<file path="config.mk">
export PLATFORM = asap7
export DESIGN_NAME = id_ex_stage_flat
export DESIGN_NICKNAME = d
export VERILOG_FILES = /design/src/rtl/id_ex_if.sv /design/src/rtl/id_ex_stage.sv /design/src/flat_wrapper.sv
export SDC_FILE = /design/constraint.sdc
export NUM_CORES = 1
export LEC_CHECK = 0
export BUFFER_PORTS_ARGS = -buffer_cell BUFx2_ASAP7_75t_R
export CAP_MARGIN = 25
export CORE_MARGIN = 0.5
export CORE_UTILIZATION = 40
export CORNER = BC
export CTS_CLUSTER_SIZE = 10
export DETAILED_ROUTE_END_ITERATION = 7
export GPL_TIMING_DRIVEN = 0
export PLACE_DENSITY = 0.71
export SYNTH_ARGS = -nofsm -noshare
export SYNTH_HDL_FRONTEND = slang
export SYNTH_SLANG_ARGS = --single-unit
export TNS_END_PERCENT = 50
</file>
<file path="constraint.sdc">
# times in ps, capacitances in fF
create_clock -name clock -period 175 [get_ports clock]
set_input_delay 26.25 -clock clock [delete_from_list [all_inputs] [get_ports clock]]
set_output_delay 26.25 -clock clock [all_outputs]
set_load 5 [all_outputs]
</file>
<file path="src/rtl/id_ex_if.sv">
// ID/EX stage bundle. It carries the decode-side operands and control, the hazard
// controls, the WB bypass write port and the registered EX-side results.
interface id_ex_if #(
  parameter int CTRL_W = 12
);
  logic              stall;
  logic              flush;
  logic              id_valid;
  logic [31:0]       id_pc;
  logic [31:0]       id_instr;
  logic              id_zext;
  logic [CTRL_W-1:0] id_ctrl;
  logic [31:0]       gpr_a;
  logic [31:0]       gpr_b;
  logic              wb_reg_write;
  logic [4:0]        wb_num_write;
  logic [31:0]       wb_data;

  logic              ex_valid;
  logic [31:0]       ex_pc;
  logic [31:0]       ex_rs_val;
  logic [31:0]       ex_rt_val;
  logic [31:0]       ex_imm;
  logic [4:0]        ex_rs;
  logic [4:0]        ex_rt;
  logic [4:0]        ex_rd;
  logic [4:0]        ex_shamt;
  logic [CTRL_W-1:0] ex_ctrl;

  modport master (
    output stall, flush, id_valid, id_pc, id_instr, id_zext, id_ctrl,
           gpr_a, gpr_b, wb_reg_write, wb_num_write, wb_data,
    input  ex_valid, ex_pc, ex_rs_val, ex_rt_val, ex_imm,
           ex_rs, ex_rt, ex_rd, ex_shamt, ex_ctrl
  );

  modport slave (
    input  stall, flush, id_valid, id_pc, id_instr, id_zext, id_ctrl,
           gpr_a, gpr_b, wb_reg_write, wb_num_write, wb_data,
    output ex_valid, ex_pc, ex_rs_val, ex_rt_val, ex_imm,
           ex_rs, ex_rt, ex_rd, ex_shamt, ex_ctrl
  );
endinterface

</file>
<file path="src/rtl/id_ex_stage.sv">
// Decode-to-execute pipeline register with a same-cycle WB bypass, stall hold
// (with held-operand refresh) and flush bubble. Every output comes straight from a flop.
module id_ex_stage #(
  parameter int CTRL_W = 12
) (
  input  logic    clock,
  input  logic    reset,
  id_ex_if.slave  bus
);
  logic              ex_valid_q,  ex_valid_d;
  logic [31:0]       ex_pc_q,     ex_pc_d;
  logic [31:0]       ex_rs_val_q, ex_rs_val_d;
  logic [31:0]       ex_rt_val_q, ex_rt_val_d;
  logic [31:0]       ex_imm_q,    ex_imm_d;
  logic [4:0]        ex_rs_q,     ex_rs_d;
  logic [4:0]        ex_rt_q,     ex_rt_d;
  logic [4:0]        ex_rd_q,     ex_rd_d;
  logic [4:0]        ex_shamt_q,  ex_shamt_d;
  logic [CTRL_W-1:0] ex_ctrl_q,   ex_ctrl_d;

  logic [4:0]        id_rs, id_rt;
  logic [5:0]        unused_opcode;
  logic              wb_hit_nonzero;

  assign id_rs          = bus.id_instr[25:21];
  assign id_rt          = bus.id_instr[20:16];
  assign unused_opcode  = bus.id_instr[31:26];
  assign wb_hit_nonzero = bus.wb_reg_write && (bus.wb_num_write != 5'd0);

  // Register 0 always reads as zero; the register file does not return a write
  // that happens in the same cycle, so that write is forwarded here.
  function automatic logic [31:0] pick_operand(input logic [4:0]  num,
                                               input logic [31:0] gpr_val,
                                               input logic        wb_hit,
                                               input logic [4:0]  wb_num,
                                               input logic [31:0] wb_val);
    logic [31:0] val;
    if (num == 5'd0)
      val = 32'd0;
    else if (wb_hit && (wb_num == num))
      val = wb_val;
    else
      val = gpr_val;
    return val;
  endfunction

  always_comb begin
    ex_valid_d  = ex_valid_q;
    ex_pc_d     = ex_pc_q;
    ex_rs_val_d = ex_rs_val_q;
    ex_rt_val_d = ex_rt_val_q;
    ex_imm_d    = ex_imm_q;
    ex_rs_d     = ex_rs_q;
    ex_rt_d     = ex_rt_q;
    ex_rd_d     = ex_rd_q;
    ex_shamt_d  = ex_shamt_q;
    ex_ctrl_d   = ex_ctrl_q;

    if (bus.flush) begin
      ex_valid_d  = 1'b0;
      ex_pc_d     = 32'd0;
      ex_rs_val_d = 32'd0;
      ex_rt_val_d = 32'd0;
      ex_imm_d    = 32'd0;
      ex_rs_d     = 5'd0;
      ex_rt_d     = 5'd0;
      ex_rd_d     = 5'd0;
      ex_shamt_d  = 5'd0;
      ex_ctrl_d   = '0;
    end else if (bus.stall) begin
      // A WB retiring during a long stall must not leave a stale held operand.
      if (wb_hit_nonzero && (bus.wb_num_write == ex_rs_q))
        ex_rs_val_d = bus.wb_data;
      if (wb_hit_nonzero && (bus.wb_num_write == ex_rt_q))
        ex_rt_val_d = bus.wb_data;
    end else begin
      ex_valid_d  = bus.id_valid;
      ex_pc_d     = bus.id_pc;
      ex_rs_val_d = pick_operand(id_rs, bus.gpr_a, bus.wb_reg_write,
                                 bus.wb_num_write, bus.wb_data);
      ex_rt_val_d = pick_operand(id_rt, bus.gpr_b, bus.wb_reg_write,
                                 bus.wb_num_write, bus.wb_data);
      ex_imm_d    = bus.id_zext ? {16'h0000, bus.id_instr[15:0]}
                                : {{16{bus.id_instr[15]}}, bus.id_instr[15:0]};
      ex_rs_d     = id_rs;
      ex_rt_d     = id_rt;
      ex_rd_d     = bus.id_instr[15:11];
      ex_shamt_d  = bus.id_instr[10:6];
      ex_ctrl_d   = bus.id_ctrl;
    end
  end

  always_ff @(posedge clock) begin
    if (reset) begin
      ex_valid_q  <= 1'b0;
      ex_pc_q     <= 32'd0;
      ex_rs_val_q <= 32'd0;
      ex_rt_val_q <= 32'd0;
      ex_imm_q    <= 32'd0;
      ex_rs_q     <= 5'd0;
      ex_rt_q     <= 5'd0;
      ex_rd_q     <= 5'd0;
      ex_shamt_q  <= 5'd0;
      ex_ctrl_q   <= '0;
    end else begin
      ex_valid_q  <= ex_valid_d;
      ex_pc_q     <= ex_pc_d;
      ex_rs_val_q <= ex_rs_val_d;
      ex_rt_val_q <= ex_rt_val_d;
      ex_imm_q    <= ex_imm_d;
      ex_rs_q     <= ex_rs_d;
      ex_rt_q     <= ex_rt_d;
      ex_rd_q     <= ex_rd_d;
      ex_shamt_q  <= ex_shamt_d;
      ex_ctrl_q   <= ex_ctrl_d;
    end
  end

  assign bus.ex_valid  = ex_valid_q;
  assign bus.ex_pc     = ex_pc_q;
  assign bus.ex_rs_val = ex_rs_val_q;
  assign bus.ex_rt_val = ex_rt_val_q;
  assign bus.ex_imm    = ex_imm_q;
  assign bus.ex_rs     = ex_rs_q;
  assign bus.ex_rt     = ex_rt_q;
  assign bus.ex_rd     = ex_rd_q;
  assign bus.ex_shamt  = ex_shamt_q;
  assign bus.ex_ctrl   = ex_ctrl_q;
endmodule
</file>
<file path="src/flat_wrapper.sv">
// flat-port wrapper written by rule: the top's interface ports become plain ports
module id_ex_stage_flat 
#(
  parameter int CTRL_W = 12
)
  (clock, reset, bus_stall, bus_flush, bus_id_valid, bus_id_pc, bus_id_instr, bus_id_zext, bus_id_ctrl, bus_gpr_a, bus_gpr_b, bus_wb_reg_write, bus_wb_num_write, bus_wb_data, bus_ex_valid, bus_ex_pc, bus_ex_rs_val, bus_ex_rt_val, bus_ex_imm, bus_ex_rs, bus_ex_rt, bus_ex_rd, bus_ex_shamt, bus_ex_ctrl);
  id_ex_if #(.CTRL_W(CTRL_W)) bus_i ();
  input  logic clock;
  input  logic reset;
  input wire logic [$bits(bus_i.stall)-1:0] bus_stall;
  input wire logic [$bits(bus_i.flush)-1:0] bus_flush;
  input wire logic [$bits(bus_i.id_valid)-1:0] bus_id_valid;
  input wire logic [$bits(bus_i.id_pc)-1:0] bus_id_pc;
  input wire logic [$bits(bus_i.id_instr)-1:0] bus_id_instr;
  input wire logic [$bits(bus_i.id_zext)-1:0] bus_id_zext;
  input wire logic [$bits(bus_i.id_ctrl)-1:0] bus_id_ctrl;
  input wire logic [$bits(bus_i.gpr_a)-1:0] bus_gpr_a;
  input wire logic [$bits(bus_i.gpr_b)-1:0] bus_gpr_b;
  input wire logic [$bits(bus_i.wb_reg_write)-1:0] bus_wb_reg_write;
  input wire logic [$bits(bus_i.wb_num_write)-1:0] bus_wb_num_write;
  input wire logic [$bits(bus_i.wb_data)-1:0] bus_wb_data;
  output wire logic [$bits(bus_i.ex_valid)-1:0] bus_ex_valid;
  output wire logic [$bits(bus_i.ex_pc)-1:0] bus_ex_pc;
  output wire logic [$bits(bus_i.ex_rs_val)-1:0] bus_ex_rs_val;
  output wire logic [$bits(bus_i.ex_rt_val)-1:0] bus_ex_rt_val;
  output wire logic [$bits(bus_i.ex_imm)-1:0] bus_ex_imm;
  output wire logic [$bits(bus_i.ex_rs)-1:0] bus_ex_rs;
  output wire logic [$bits(bus_i.ex_rt)-1:0] bus_ex_rt;
  output wire logic [$bits(bus_i.ex_rd)-1:0] bus_ex_rd;
  output wire logic [$bits(bus_i.ex_shamt)-1:0] bus_ex_shamt;
  output wire logic [$bits(bus_i.ex_ctrl)-1:0] bus_ex_ctrl;
  assign bus_i.stall = bus_stall;
  assign bus_i.flush = bus_flush;
  assign bus_i.id_valid = bus_id_valid;
  assign bus_i.id_pc = bus_id_pc;
  assign bus_i.id_instr = bus_id_instr;
  assign bus_i.id_zext = bus_id_zext;
  assign bus_i.id_ctrl = bus_id_ctrl;
  assign bus_i.gpr_a = bus_gpr_a;
  assign bus_i.gpr_b = bus_gpr_b;
  assign bus_i.wb_reg_write = bus_wb_reg_write;
  assign bus_i.wb_num_write = bus_wb_num_write;
  assign bus_i.wb_data = bus_wb_data;
  assign bus_ex_valid = bus_i.ex_valid;
  assign bus_ex_pc = bus_i.ex_pc;
  assign bus_ex_rs_val = bus_i.ex_rs_val;
  assign bus_ex_rt_val = bus_i.ex_rt_val;
  assign bus_ex_imm = bus_i.ex_imm;
  assign bus_ex_rs = bus_i.ex_rs;
  assign bus_ex_rt = bus_i.ex_rt;
  assign bus_ex_rd = bus_i.ex_rd;
  assign bus_ex_shamt = bus_i.ex_shamt;
  assign bus_ex_ctrl = bus_i.ex_ctrl;
  id_ex_stage #(.CTRL_W(CTRL_W)) u_core (.clock(clock), .reset(reset), .bus(bus_i));
endmodule
</file>
<file path="asap7_excerpts/config.mk">
# From asap7/config.mk (excerpt)
# The design's config.mk overrides what is set with ?=.
export DONT_USE_CELLS          = *x1p*_ASAP7* *xp*_ASAP7*
export DONT_USE_CELLS          += SDF* ICG*
export IO_PLACER_H             ?= M4
export IO_PLACER_V             ?= M5
export MIN_ROUTING_LAYER       ?= M2
export MIN_CLK_ROUTING_LAYER   ?= M4
export MAX_ROUTING_LAYER       ?= M7
</file>
<file path="asap7_excerpts/tech.lef">
# From asap7/lef/asap7_tech_1x_201209.lef (excerpt)
LAYER M1
  TYPE ROUTING ;
  DIRECTION VERTICAL ;
  PITCH 0.036 ;
  WIDTH 0.018 ;
END M1
LAYER M2
  TYPE ROUTING ;
  DIRECTION HORIZONTAL ;
  WIDTH 0.018 ;
  PITCH 0.045 0.036 ;
END M2
LAYER M3
  TYPE ROUTING ;
  DIRECTION VERTICAL ;
  PITCH 0.036 ;
  WIDTH 0.018 ;
END M3
LAYER M4
  TYPE ROUTING ;
  DIRECTION HORIZONTAL ;
  PITCH 0.048 ;
  WIDTH 0.024 ;
END M4
LAYER M5
  TYPE ROUTING ;
  DIRECTION VERTICAL ;
  PITCH 0.048 ;
  WIDTH 0.024 ;
END M5
LAYER M6
  TYPE ROUTING ;
  DIRECTION HORIZONTAL ;
  PITCH 0.064 ;
  WIDTH 0.032 ;
END M6
LAYER M7
  TYPE ROUTING ;
  DIRECTION VERTICAL ;
  PITCH 0.064 ;
  WIDTH 0.032 ;
  TYPE ROUTING ;
  DIRECTION VERTICAL ;
END M7
# From asap7/lef/asap7sc7p5t_28_R_1x_220121a.lef (excerpt)
SITE asap7sc7p5t
  CLASS CORE ;
  SIZE 0.054 BY 0.270 ;
END asap7sc7p5t
</file>
<file path="asap7_excerpts/setRC.tcl">
# From asap7/setRC.tcl (excerpt)
# kohm/um and fF/um, for estimates until the routed wires are extracted.
set_layer_rc -layer M2 -resistance 4.62311E-02 -capacitance 1.84542E-01
set_layer_rc -layer M3 -resistance 3.63251E-02 -capacitance 1.53955E-01
set_layer_rc -layer M4 -resistance 2.03083E-02 -capacitance 1.89434E-01
set_layer_rc -layer M5 -resistance 1.93005E-02 -capacitance 1.71593E-01
set_layer_rc -layer M6 -resistance 1.18619E-02 -capacitance 1.76146E-01
set_layer_rc -layer M7 -resistance 1.25311E-02 -capacitance 1.47030E-01
set_wire_rc -signal -resistance 3.23151E-02 -capacitance 1.73323E-01
set_wire_rc -clock -resistance 5.13971E-02 -capacitance 1.44549E-01
</file>
<file path="asap7_excerpts/cells.lib">
/* Excerpt of the cell library that the flow read, with its values unchanged. Cells: for some kinds
   of gate, the type with the most instances after synthesis of run 1. It also covers part of the
   worst setup path after synthesis of run 1. Delay tables are given for some arcs of that path, cut
   to the rows and columns near its slews and loads. Of an arc's conditions, only those that set its
   delay on the path are kept. The other tables are samples, cut to their first index points. Units
   and nominal conditions, the same in each file, are given once. Other cells, attributes and tables
   are omitted. */
/* asap7/lib/NLDM/asap7sc7p5t_INVBUF_RVT_FF_nldm_220122.lib.gz */
library (asap7sc7p5t_INVBUF_RVT_FF_nldm_211120) {
  delay_model : table_lookup;
  capacitive_load_unit (1,ff);
  leakage_power_unit : "1pW";
  time_unit : "1ps";
  voltage_unit : "1V";
  nom_temperature : 0;
  nom_voltage : 0.77;
  operating_conditions (PVT_0P77V_0C) {
    process : 1;
    temperature : 0;
    voltage : 0.77;
  }
  lu_table_template (delay_template_7x7_x1) {
    variable_1 : input_net_transition;
    variable_2 : total_output_net_capacitance;
  }
  cell (BUFx12f_ASAP7_75t_R) {
    area : 0.26244;
    pin (Y) {
      direction : output;
      function : "A";
      timing () {
        related_pin : "A";
        timing_sense : positive_unate;
        timing_type : combinational;
        cell_fall (delay_template_7x7_x1) {
          index_1 ("10, 20");
          index_2 ("5.76, 11.52");
          values ( \
            "13.8548, 15.603", \
            "16.8647, 18.6264" \
          );
        }
      }
    }
    pin (A) {
      direction : input;
      capacitance : 2.60175;
    }
  }
  cell (INVx1_ASAP7_75t_R) {
    area : 0.04374;
    leakage_power () {
      value : 32.6162;
    }
    pin (Y) {
      direction : output;
      function : "!A";
    }
    pin (A) {
      direction : input;
      capacitance : 0.683716;
    }
  }
}
/* asap7/lib/NLDM/asap7sc7p5t_OA_RVT_FF_nldm_211120.lib.gz */
library (asap7sc7p5t_OA_RVT_FF_nldm_211120) {
  lu_table_template (delay_template_7x7_x1) {
    variable_1 : input_net_transition;
    variable_2 : total_output_net_capacitance;
  }
  cell (OA211x2_ASAP7_75t_R) {
    area : 0.11664;
    leakage_power () {
      value : 109.87;
    }
    pin (Y) {
      direction : output;
      function : "(A1 * B * C) + (A2 * B * C)";
      timing () {
        related_pin : "B";
        timing_sense : positive_unate;
        timing_type : combinational;
        when : "(A1 * !A2 * C)";
        cell_rise (delay_template_7x7_x1) {
          index_1 ("10, 20");
          index_2 ("1.44, 2.88");
          values ( \
            "21.0047, 23.8775", \
            "23.1398, 26.0131" \
          );
        }
      }
    }
    pin (A1) {
      direction : input;
      capacitance : 0.541166;
    }
    pin (A2) {
      direction : input;
      capacitance : 0.570419;
    }
    pin (B) {
      direction : input;
      capacitance : 0.437017;
    }
    pin (C) {
      direction : input;
      capacitance : 0.447261;
    }
  }
  cell (OA21x2_ASAP7_75t_R) {
    area : 0.10206;
    pin (Y) {
      direction : output;
      function : "(A1 * B) + (A2 * B)";
      timing () {
        related_pin : "A2";
        timing_sense : positive_unate;
        timing_type : combinational;
        cell_fall (delay_template_7x7_x1) {
          index_1 ("10, 20, 40");
          index_2 ("1.44, 2.88, 5.76");
          values ( \
            "18.2879, 20.7219, 24.8418", \
            "21.2878, 23.7336, 27.8441", \
            "25.9783, 28.526, 32.736" \
          );
        }
      }
    }
    pin (A1) {
      direction : input;
      capacitance : 0.618357;
    }
    pin (A2) {
      direction : input;
      capacitance : 0.64849;
    }
    pin (B) {
      direction : input;
      capacitance : 0.636321;
    }
  }
}
/* asap7/lib/NLDM/asap7sc7p5t_SIMPLE_RVT_FF_nldm_211120.lib.gz */
library (asap7sc7p5t_SIMPLE_RVT_FF_nldm_250407) {
  lu_table_template (delay_template_7x7) {
    variable_1 : input_net_transition;
    variable_2 : total_output_net_capacitance;
  }
  cell (NAND2x1_ASAP7_75t_R) {
    area : 0.08748;
    pin (Y) {
      direction : output;
      function : "(!A) + (!B)";
      timing () {
        related_pin : "B";
        timing_sense : negative_unate;
        timing_type : combinational;
        cell_rise (delay_template_7x7) {
          index_1 ("5, 10");
          index_2 ("0.72, 1.44");
          values ( \
            "6.22961, 8.31209", \
            "7.80387, 9.91639" \
          );
        }
      }
    }
    pin (A) {
      direction : input;
      capacitance : 1.07898;
    }
    pin (B) {
      direction : input;
      capacitance : 1.08055;
    }
  }
  cell (OR5x1_ASAP7_75t_R) {
    area : 0.11664;
    pin (Y) {
      direction : output;
      function : "(A) + (B) + (C) + (D) + (E)";
      timing () {
        related_pin : "D";
        timing_sense : positive_unate;
        timing_type : combinational;
        cell_fall (delay_template_7x7) {
          index_1 ("5, 10, 20");
          index_2 ("0.72, 1.44, 2.88");
          values ( \
            "31.0154, 34.1902, 39.3472", \
            "31.9488, 35.1254, 40.2692", \
            "33.6021, 36.7786, 41.9195" \
          );
        }
      }
    }
    pin (A) {
      direction : input;
      capacitance : 0.56734;
    }
    pin (B) {
      direction : input;
      capacitance : 0.522478;
    }
    pin (C) {
      direction : input;
      capacitance : 0.520474;
    }
    pin (D) {
      direction : input;
      capacitance : 0.52088;
    }
    pin (E) {
      direction : input;
      capacitance : 0.561649;
    }
  }
  cell (XNOR2x1_ASAP7_75t_R) {
    area : 0.17496;
    pin (Y) {
      direction : output;
      function : "(A * B) + (!A * !B)";
      timing () {
        related_pin : "B";
        timing_sense : positive_unate;
        timing_type : combinational;
        when : "A";
        cell_fall (delay_template_7x7) {
          index_1 ("10, 20");
          index_2 ("0.72, 1.44");
          values ( \
            "14.4769, 16.2106", \
            "17.4439, 19.1772" \
          );
        }
      }
    }
    pin (A) {
      direction : input;
      capacitance : 1.68122;
    }
    pin (B) {
      direction : input;
      capacitance : 1.69924;
    }
  }
}
/* asap7/lib/NLDM/asap7sc7p5t_SEQ_RVT_FF_nldm_220123.lib */
library (asap7sc7p5t_SEQ_RVT_FF_nldm_220123) {
  power_lut_template (passive_power_template_7x1) {
    variable_1 : input_transition_time;
  }
  cell (DFFHQNx1_ASAP7_75t_R) {
    area : 0.2916;
    leakage_power () {
      value : 150.698;
    }
    pin (QN) {
      direction : output;
      function : "IQN";
    }
    pin (CLK) {
      direction : input;
      capacitance : 0.52201;
      internal_power () {
        when : "(!D * !QN)";
        fall_power (passive_power_template_7x1) {
          index_1 ("5, 10, 20");
          values ( \
            "0.729938, 0.724046, 0.718802" \
          );
        }
      }
    }
    pin (D) {
      direction : input;
      capacitance : 0.62135;
    }
    ff (IQN,IQNN) {
      clocked_on : "CLK";
      next_state : "!D";
    }
  }
}
</file>
# Yosys cells after proc, flatten, opt, wreduce, memory -nomap -nowiden
# Cells that the tools add are included.
dict set report totals {
  register_bits 161
  input_bits 184
  output_inout_bits 161
}
dict set report classes {
  n_eq_ne 6
  n_mux 9
  reduce_logical 9
}
# operator count
set ops {}
lappend ops {{32-bit 2-to-1 mux} 9}
lappend ops {{5-bit == test} 4}
lappend ops {{5-bit logical NOT} 2}
lappend ops {{1-bit logical AND} 5}
lappend ops {{5-bit nonzero test} 1}
lappend ops {{2-bit by 1-bit inequality test with 1-bit output, second input constant} 2}
lappend ops {{2-bit OR reduction} 1}

# Depth between registers and ports, before layout
# Gate-level depths: netlist of run 1.
dict set report logic_depth {
  word_depth 5
  mapped_depth 8
  depth_no_buf 5
}

# Worst setup path after synthesis of run 1
# Ideal clock, no wire load.
dict set report synth_path {
  path_kind {in2reg}
  start {in bus_wb_num_write[4]}
  end {reg u_core.ex_rt_val_q[16], in the netlist u_core.bus.ex_rt_val[16]}
  setup_time_ps 15.2
  arrival_time_ps 172.1
  t_required_ps 159.8
  slack_ps -12.3
  path_stages 8
  n_path_buf 3
  cell_sequence {BUFx3 -> XNOR2x1 -> OR5x1 -> OA21x2 -> BUFx6f -> BUFx12f -> NAND2x1 -> OA211x2}
}
dict set report synth_between {
  elab_chain_len 5
  word_cells_on_any_way 10
}
# element line_no
set synth_rtl {}
lappend synth_rtl {{from (decl)} flat_wrapper.sv:20} ;# input wire logic [$bits(bus_i.wb_num_write)-1:0] bus_wb_num_write;
lappend synth_rtl {{5-bit == test} id_ex_stage.sv:40} ;# else if (wb_hit && (wb_num == num))
lappend synth_rtl {{1-bit logical AND} id_ex_stage.sv:40}
lappend synth_rtl {{32-bit 2-to-1 mux} id_ex_stage.sv:40}
lappend synth_rtl {{32-bit 2-to-1 mux} id_ex_stage.sv:38} ;# if (num == 5'd0)
lappend synth_rtl {{32-bit 2-to-1 mux} id_ex_stage.sv:70} ;# end else if (bus.stall) begin
lappend synth_rtl {{to (signal assigned)} id_ex_stage.sv:109} ;# ex_rt_val_q <= ex_rt_val_d;
lappend synth_rtl {{to (decl)} id_ex_stage.sv:13} ;# logic [31:0] ex_rt_val_q, ex_rt_val_d;
# Several ways; a longest one is shown, not always the timed one.
# A chain may end at the register's enable or synchronous reset.

# Worst setup path after layout of run 1
dict set report layout_path {
  start {reg u_core.ex_rs_q[4], in the netlist u_core.bus.ex_rs[4]}
  end {reg u_core.ex_rs_val_q[18], in the netlist u_core.bus.ex_rs_val[18]}
}
dict set report layout_between {
  elab_chain_len 3
}
# element line_no
set layout_rtl {}
lappend layout_rtl {{from (decl)} id_ex_stage.sv:15} ;# logic [4:0] ex_rs_q, ex_rs_d;
lappend layout_rtl {{from (signal assigned)} id_ex_stage.sv:111} ;# ex_rs_q <= ex_rs_d;
lappend layout_rtl {{5-bit == test} id_ex_stage.sv:72} ;# if (wb_hit_nonzero && (bus.wb_num_write == ex_rs_q))
lappend layout_rtl {{1-bit logical AND} id_ex_stage.sv:72}
lappend layout_rtl {{2-bit by 1-bit inequality test with 1-bit output (no source line)} --}
lappend layout_rtl {{to (signal assigned)} id_ex_stage.sv:108} ;# ex_rs_val_q <= ex_rs_val_d;
lappend layout_rtl {{to (decl)} id_ex_stage.sv:12} ;# logic [31:0] ex_rs_val_q, ex_rs_val_d;
# No other way between the ends.

# Use of the excerpt's cells after synthesis of run 1
# cell count total_area_um2
set synth_cells_by_type {}
lappend synth_cells_by_type {INVx1 144 6.299}
lappend synth_cells_by_type {DFFHQNx1 136 39.658}
lappend synth_cells_by_type {OA211x2 135 15.746}
lappend synth_cells_by_type {NAND2x1 67 5.861}
lappend synth_cells_by_type {XNOR2x1 9 1.575}
lappend synth_cells_by_type {BUFx12f 7 1.837}
lappend synth_cells_by_type {OA21x2 6 0.612}
lappend synth_cells_by_type {OR5x1 3 0.350}
lappend synth_cells_by_type {{types not in the excerpt (22)} 400 39.016}
lappend synth_cells_by_type {total 907 110.954}

# Slew, load and delay along the worst setup path after synthesis of run 1
# Ideal clock, no wire load.
dict set report synth_launch {
  path_kind {in2reg}
  input_arrival_ps 26.2
}
# cell pins edges input_slew_ps fanout load_fF arc_delay_ps
set synth_path_arcs {}
lappend synth_path_arcs {BUFx3 A->Y fall->fall 0.0 6 6.83 15.8}
lappend synth_path_arcs {XNOR2x1 B->Y fall->fall 14.5 1 0.52 15.3}
lappend synth_path_arcs {OR5x1 D->Y fall->fall 8.9 2 1.76 36.1}
lappend synth_path_arcs {OA21x2 A2->Y fall->fall 16.9 1 1.33 20.2}
lappend synth_path_arcs {BUFx6f A->Y fall->fall 7.9 5 9.95 16.3}
lappend synth_path_arcs {BUFx12f A->Y fall->fall 11.9 10 10.81 15.9}
lappend synth_path_arcs {NAND2x1 B->Y fall->rise 9.1 1 0.44 6.7}
lappend synth_path_arcs {OA211x2 B->Y rise->rise 11.0 1 0.62 19.6}
dict set report synth_path_end {
  arrival_time_ps 172.1
  t_required_ps 159.8
  slack_ps -12.3
}

==> key figures, run 1 <==
Cells and area
  • Layout cell share with drive strength beyond 1: roughly 65%
  • Nets: 1,570
  • Diode count: 0
  • Design Area, Final: 158 sq um
  • Layout area overhead: 42.3%
  • Fillcell total: 1,441

Critical path
  • Crit path DAT: 254 ps
  • Endpoint class of the critical path: flop
  • Crit Path Category: flop to flop
  • Critical Path Source Type: flop
  • Worst-path maximum fanout: 6
  • Critical path required time: 232 ps
  • R2r worst-path depth: 7

Die
  • Die extent in y: 17.7 microns
  • Die extent in x: between 15 and 20 microns
  • Top-Level Pins: 345
  • Std cell rows: 61
  • Die ar.: 312 sq um
  • Starting density of the core: 40.6%
  • Core area: ~270 sq um

Synth
  • Ys Warns: 1
  • Mean post-synth cell area: around 0.12 sq um
  • Seq/Total Area, Yosys: 35.7%
  • Cell count after synthesis: 907
  • Seq cells post-synth: 136
  • Syn Nets: approximately 1,100
  • Yosys cell types: 30
  • Post-Synthesis Cell Area: between 100 and 150 sq um

Detailed routing
  • Via count: 10,627
  • Wire length per cell: around 2.1 microns
  • Vias per Instance: 6.99
  • Iteration-0 DRC Markers: 275
  • Drc violations: 0
  • Total Wirelength: 3250 microns
  • First-pass DRT Iterations: 4
  • Final ANT Viol Nets: 0

Placement
  • Placement Setup Slack: -31.9 ps
  • RD Place Congestion: 0.593
  • Port Buffers: 332
  • HPWL after detailed placement: 2430 microns
  • Post-DP Area: 139 sq um

Timing
  • Fin Hold WS: 2.44 ps
  • Crit path time final: 197 ps
  • RSZ-0062 raised after global routing: yes
  • Slack of the critical path: -22.0 ps
  • Slew headroom: between 80% and 90%
  • Fin crit share: 113%
  • Worst-Margin Slew: slightly above 60 ps
  • Layout Skew: 2.80 ps
  • Final setup TNS: -1319 ps
  • Final Hold Viols: 0
  • Fmax: 5080 MHz
  • Setup violators final: 79
  • Slew Viols, Final: 0

Clock tree
  • CTS root buf: BUFx4
  • CTS buffer count: 17
  • Worst-Skew Late Latency: 62 ps
  • H-Tree Depth: 4
  • Clock transition at path regs: 12 ps
  • Clock sink count: ~140
  • Max clock buf depth: 2
  • CTS tree: done

Pwr
  • Max VDD drop: 9.27 mV
  • Power Total: around 0.0037 W
  • Pwr/cell area: 23,400 mW/mm^2
  • Leakage: 109 nW

Global routing
  • Total GRT Usage: 12.4%
  • Grt ovf: 0
  • Vias in the first global route: 10,137
  • Largest net degree at the start of global routing: 17
  • Global-route wire length before repair: roughly 4900 microns

Min path
  • HP Class: input port to flop
  • Hold path depth: 3

Outcome
  • Failing checks: setup timing
  • Status: complete, but fails checks

Run
  • Max-Cap Viols: 0
==> stage by stage <==
stage,instances,utilization (%)
CTS,1512,57.4
floorplan,907,-
finish,1520,57.8
detailed placement,1361,51.0
global placement,1361,51.0
global route,1520,57.8
==> Yosys cell counts (all sizes together) <==
library cell,n,area share [%]
XNOR2,17,2.6
OA21,6,0.55
OAI21,1,0.11
NAND2,67,5.3
AO22,1,0.12
AND2,35,2.8
BUF,115,9.6
AND3,33,3.0
OR5,3,0.32
XOR2,4,0.60
OR2,72,5.8
DFFHQN,136,36
AND4,34,3.1
OA222,1,0.16
INV,144,5.7
OA211,135,14
NOR2,1,0.079
AO222,1,0.16
AOI22,1,0.13
AO32,64,6.7
OR4,36,3.3
==> registers in the layout, summed over array words and instances (netlist names) <==
signal / count
u_core.bus.ex_rt: 5
u_core.bus.ex_pc: 32
u_core.bus.ex_ctrl: 12
u_core.bus.ex_imm: 17
u_core.bus.ex_valid: 1
u_core.bus.ex_rs_val: 32
u_core.bus.ex_rt_val: 32
u_core.bus.ex_rs: 5
==> logic make-up after synthesis <==
kind of cell	count (synthesis)	share of synthesized area [%]
XOR/XNOR	21	3.18
buffers and inverters	259	15.3
AO/OA/AOI/OAI	210	22.1
AND/OR/NAND/NOR	281	23.7
flip-flops	136	35.7
==> path summary, 6_finish.rpt <==
path	start	to	slack, ps
worst max-delay path	u_core.bus.ex_rs[4]	u_core.bus.ex_rs_val[18]	-22
worst min-delay path	bus_id_ctrl[11]	u_core.bus.ex_ctrl[11]	2
worst max register to register	u_core.bus.ex_rs[4]	u_core.bus.ex_rs_val[18]	-22
worst min register to register	u_core.bus.ex_rs_val[22]	u_core.bus.ex_rs_val[22]	46
==> placed cells by master (no fill, tap or decap), types with 2 or more instances in the layout <==
master,n
AND4x1,34
AO32x1,64
INVx6,2
XOR2x1,2
OR5x1,3
AND3x2,31
BUFx24,6
BUFx3,23
INVx4,2
BUFx4f,5
NAND2x1,66
DFFHQNx1,136
BUFx10,16
XNOR2x2,8
BUFx6f,29
INVx1,139
OR4x1,35
XNOR2x1,9
OA211x2,135
AND3x1,2
BUFx12f,12
AND2x2,35
OR2x2,71
OA21x2,6
INVx2,5
BUFx2,506
INVx5,2
XOR2x2,2
==> report_power, final <==
part / switching, W / total [W] / internal, W / leakage (nW)
sequential: 0.0000290 / 0.00126 / 0.00123 / 22.2
combinational: 0.000400 / 0.000837 / 0.000437 / 80.6
clock: 0.000552 / 0.00160 / 0.00105 / 6.62
==> per-layer routing <==
layer | wire length [microns] | track usage (%) | up-vias
M1 | - | - | 4076
M2 | 1120 | 27.1 | 5356
M3 | 1500 | 24.0 | 993
M4 | 492 | 5.69 | 202
M5 | 139 | 3.75 | 0
M6 | 0 | 0 | 0
M7 | 0 | 0 | -
==> cell type report <==
type                    instances  area [sq um]  area share, %
well taps                     122          3.56           2.25
multi-input cells             512          54.4           34.5
repair buffers                459          34.9           22.1
clock inverters                 6         0.831          0.527
inverters                     144          6.40           4.06
clock buffers                  25          6.23           3.94
plain buffers                 114          11.7           7.42
repair inverters                2         0.146         0.0924
flip-flops and latches        136          39.7           25.1
==> worst max-delay path, stage by stage, from the launching register on <==
cell and delay (ps):
DFFHQNx1 42, XNOR2x1 18, OR5x1 33, OA21x2 23, BUFx12f 17, BUFx4f 17, OR4x1 23, AND3x2 13
==> repair_timing <==
item | 4_1_cts | 5_1_grt
hold buffers | 114 | 5
endpoints found under the setup margin | 80 | 86
pin swaps | 8 | 6
cloned | 2 | 3
hold endpoints to repair | 91 | 5
gates resized for setup | 75 | 15
setup buffers | 5 | 0
(Power assumes the default switching activity.)
==> run 2, diff against run 1 <==
- CORE_ASPECT_RATIO: not set -> 0.9
- PLACE_DENSITY: 0.71 -> not set
- PLACE_DENSITY_LB_ADDON: not set -> 0.15
==> run 2 against run 1 <==
  * The run still ends with setup timing unresolved
  * Hold slack got worse by 0.52 ps
  * Register-to-register slack about the same
  * Critical endpoint is now u_core.bus.ex_rs_val[29]
  * Non-clock buffer count increased by 11
  * Largest power group unchanged
==> key figures, run 2 (synthesis results as in run 1) <==
Global routing
  • Grt ovf: 0 (unchanged)
  • Vias in the first global route: 9,919 (-2.2%)
  • Total GRT Usage: 12.5% (+0.12 points)
  • Largest net degree at the start of global routing: 17 (unchanged)
  • Global-route wire length before repair: 4900 microns (+0.45%)

Cells and area
  • Multi-input logic area: 54.5 sq um (+0.11%)
  • Layout cell share with drive strength beyond 1: 64.9% (+0.20 points)
  • Nets: 1,580 (+0.64%)
  • Most frequent cells in the layout: 511 x BUFx2, 141 x INVx1, 136 x DFFHQNx1, 135 x OA211x2, 71 x OR2x2
  • FF/Latch Area: 39.7 sq um (unchanged)
  • Commonest non-fill, non-tap cell in the layout: BUFx2
  • Design Area, Final: 158 sq um (+0.41%)
  • Diode count: 0 (unchanged)
  • Fillcell total: 1,510 (+4.8%)
  • Layout area overhead: 42.8%

Timing
  • Slew Viols, Final: 0 (unchanged)
  • RSZ-0062 raised after global routing: yes
  • Slew headroom: 79.5% (-1.3 points)
  • Fmax: 5070 MHz (-0.15%)
  • Crit path time final: 197 ps (+0.303 ps)
  • Fin Hold WS: 1.92 ps (-0.517 ps)
  • Fin crit share: 113% (+0.17 points)
  • Setup violators final: 79 (unchanged)
  • Worst-Margin Slew: 65.7 ps (+4.20 ps)
  • Slack of the critical path: -22.3 ps (-0.303 ps)
  • Final Hold Viols: 0 (unchanged)
  • Layout Skew: 3.87 ps (+1.07 ps)

Detailed routing
  • Top Metal Used: M5
  • Drc violations: 0 (unchanged)
  • Via count: 10,620 (-0.066%)
  • M3 WL: 1490 microns (-0.47%)
  • Wire length per cell: 2.15 microns (+0.47%)
  • Final ANT Viol Nets: 0 (unchanged)
  • Vias per Instance: 6.96 (-0.39%)
  • First-pass DRT Iterations: 4 (unchanged)
  • Iteration-0 DRC Markers: 279 (+1.5%)
  • Total Wirelength: 3280 microns (+0.80%)
  • Wire length on M2: 1220 microns (+8.7%)
  • Wire length on M4: 411 microns (-16%)

Clock tree
  • CTS root buf: BUFx4
  • Clock sink count: 136 (unchanged)
  • CTS buffer count: 17 (unchanged)
  • Max clock buf depth: 2 (unchanged)
  • Clock transition at path regs: 14 ps (+2 ps)
  • CTS tree: done
  • Worst-Skew Late Latency: 63 ps (about the same)
  • H-Tree Depth: 4 (unchanged)

Die
  • Die ar.: 312 sq um (about the same)
  • Core area: 274 sq um (+0.35%)
  • Top-Level Pins: 345 (unchanged)
  • Die extent in y: 16.8 microns (-4.8%)
  • Die extent in x: 18.6 microns (+5.1%)
  • Std cell rows: 58 (-4.9%)
  • Starting density of the core: 40.5% (-0.14 points)

Critical path
  • Worst r2r src: u_core.bus.ex_rs[2]
  • R2R Setup Slk: -22 ps (about the same)
  • Reg2Reg Capture Point: u_core.bus.ex_rs_val[29]
  • CP startpoint: u_core.bus.ex_rs[2]
  • Endpoint class of the critical path: flop
  • Critical Path Source Type: flop
  • Critical path required time: 232 ps (about the same)
  • Crit Path Category: flop to flop
  • R2r worst-path depth: 7 (unchanged)
  • Worst-path maximum fanout: 10 (+4)
  • Crit path DAT: 255 ps (about the same)

Placement
  • Port Buffers: 332 (unchanged)
  • Placement Setup Slack: -31.0 ps (+0.876 ps)
  • Post-DP Area: 139 sq um (-0.13%)
  • RD Place Congestion: 0.587 (-0.96%)
  • HPWL after detailed placement: 2380 microns (-2.2%)

Run
  • Max-Cap Viols: 0 (unchanged)

Min path
  • Hold path depth: 3 (unchanged)
  • Hold_sp: bus_wb_data[11]
  • Hold endpoint: u_core.bus.ex_rt_val[11]
  • HP Class: input port to flop

Pwr
  • Max VDD drop: 6.67 mV (-28%)
  • Leakage: 109 nW (-0.61%)
  • Pwr/cell area: 22,200 mW/mm^2 (-5.3%)

Outcome
  • Failing checks: setup timing
  • Status: complete, but fails checks
run 2: where the power goes:
group / switching [W] / internal [W] / leakage, nW
clock: 0.000618 / 0.000792 / 5.51
combinational: 0.000403 / 0.000443 / 81.1
sequential: 0.0000290 / 0.00123 / 22.2
total: 0.00105 / 0.00247 / 109
run 2: worst max-delay path by stage:
stage,end,slack [ps],cells past startpoint
2_1_floorplan,u_core.bus.ex_rt_val[16],-12,7
6_report,u_core.bus.ex_rs_val[29],-22,7
4_1_cts,u_core.bus.ex_rt_val[20],-22,6
3_5_place_dp,u_core.bus.ex_rt_val[5],-31,7
5_1_grt,u_core.bus.ex_rt_val[20],-27,6
3_3_place_gp,u_core.bus.ex_rt_val[1],-31,7
run 2: metal layers:
layer	up-vias	global-route usage, %
M7	-	0
M4	224	4.97
M2	5433	28.2
M5	0	4.08
M6	0	0
M1	4097	-
M3	866	24.0
run 2: critical path: stages (launching register included):
cell,delay [ps]
DFFHQNx1,42
XNOR2x1,18
OR5x1,33
OA21x2,23
BUFx6f,19
BUFx12f,16
OR4x1,23
AND3x2,13
run 2: what timing repair did:
action / in CTS / in global routing
setup buffers: 6 / 0
pin swaps: 5 / 8
cloned: 1 / 2
resized for setup: 72 / 22
hold endpoints to repair: 93 / 6
hold buffers: 123 / 7
endpoints found under the setup margin: 80 / 90
run 2: per-stage QoR:
stage	total power, W	TNS [ps]	utilization (%)	std cells
2_1_floorplan	0.00183	-659	-	907
3_3_place_gp	0.00205	-1805	50.7	1355
3_5_place_dp	0.00205	-1783	50.7	1355
4_1_cts	0.00351	-1318	57.4	1516
5_1_grt	0.00360	-1722	57.8	1525
6_report	0.00352	-1320	57.8	1525
run 2: area by class of cell:
cell class              count  share of cell area [%]
flip-flops and latches    136                    25.0
well taps                 116                    2.13
clock inverters            12                    1.67
clock buffers              20                    2.82
inverters                 144                    4.02
multi-input cells         512                    34.4
repair inverters            1                  0.0552
repair buffers            470                    22.6
plain buffers             114                    7.28
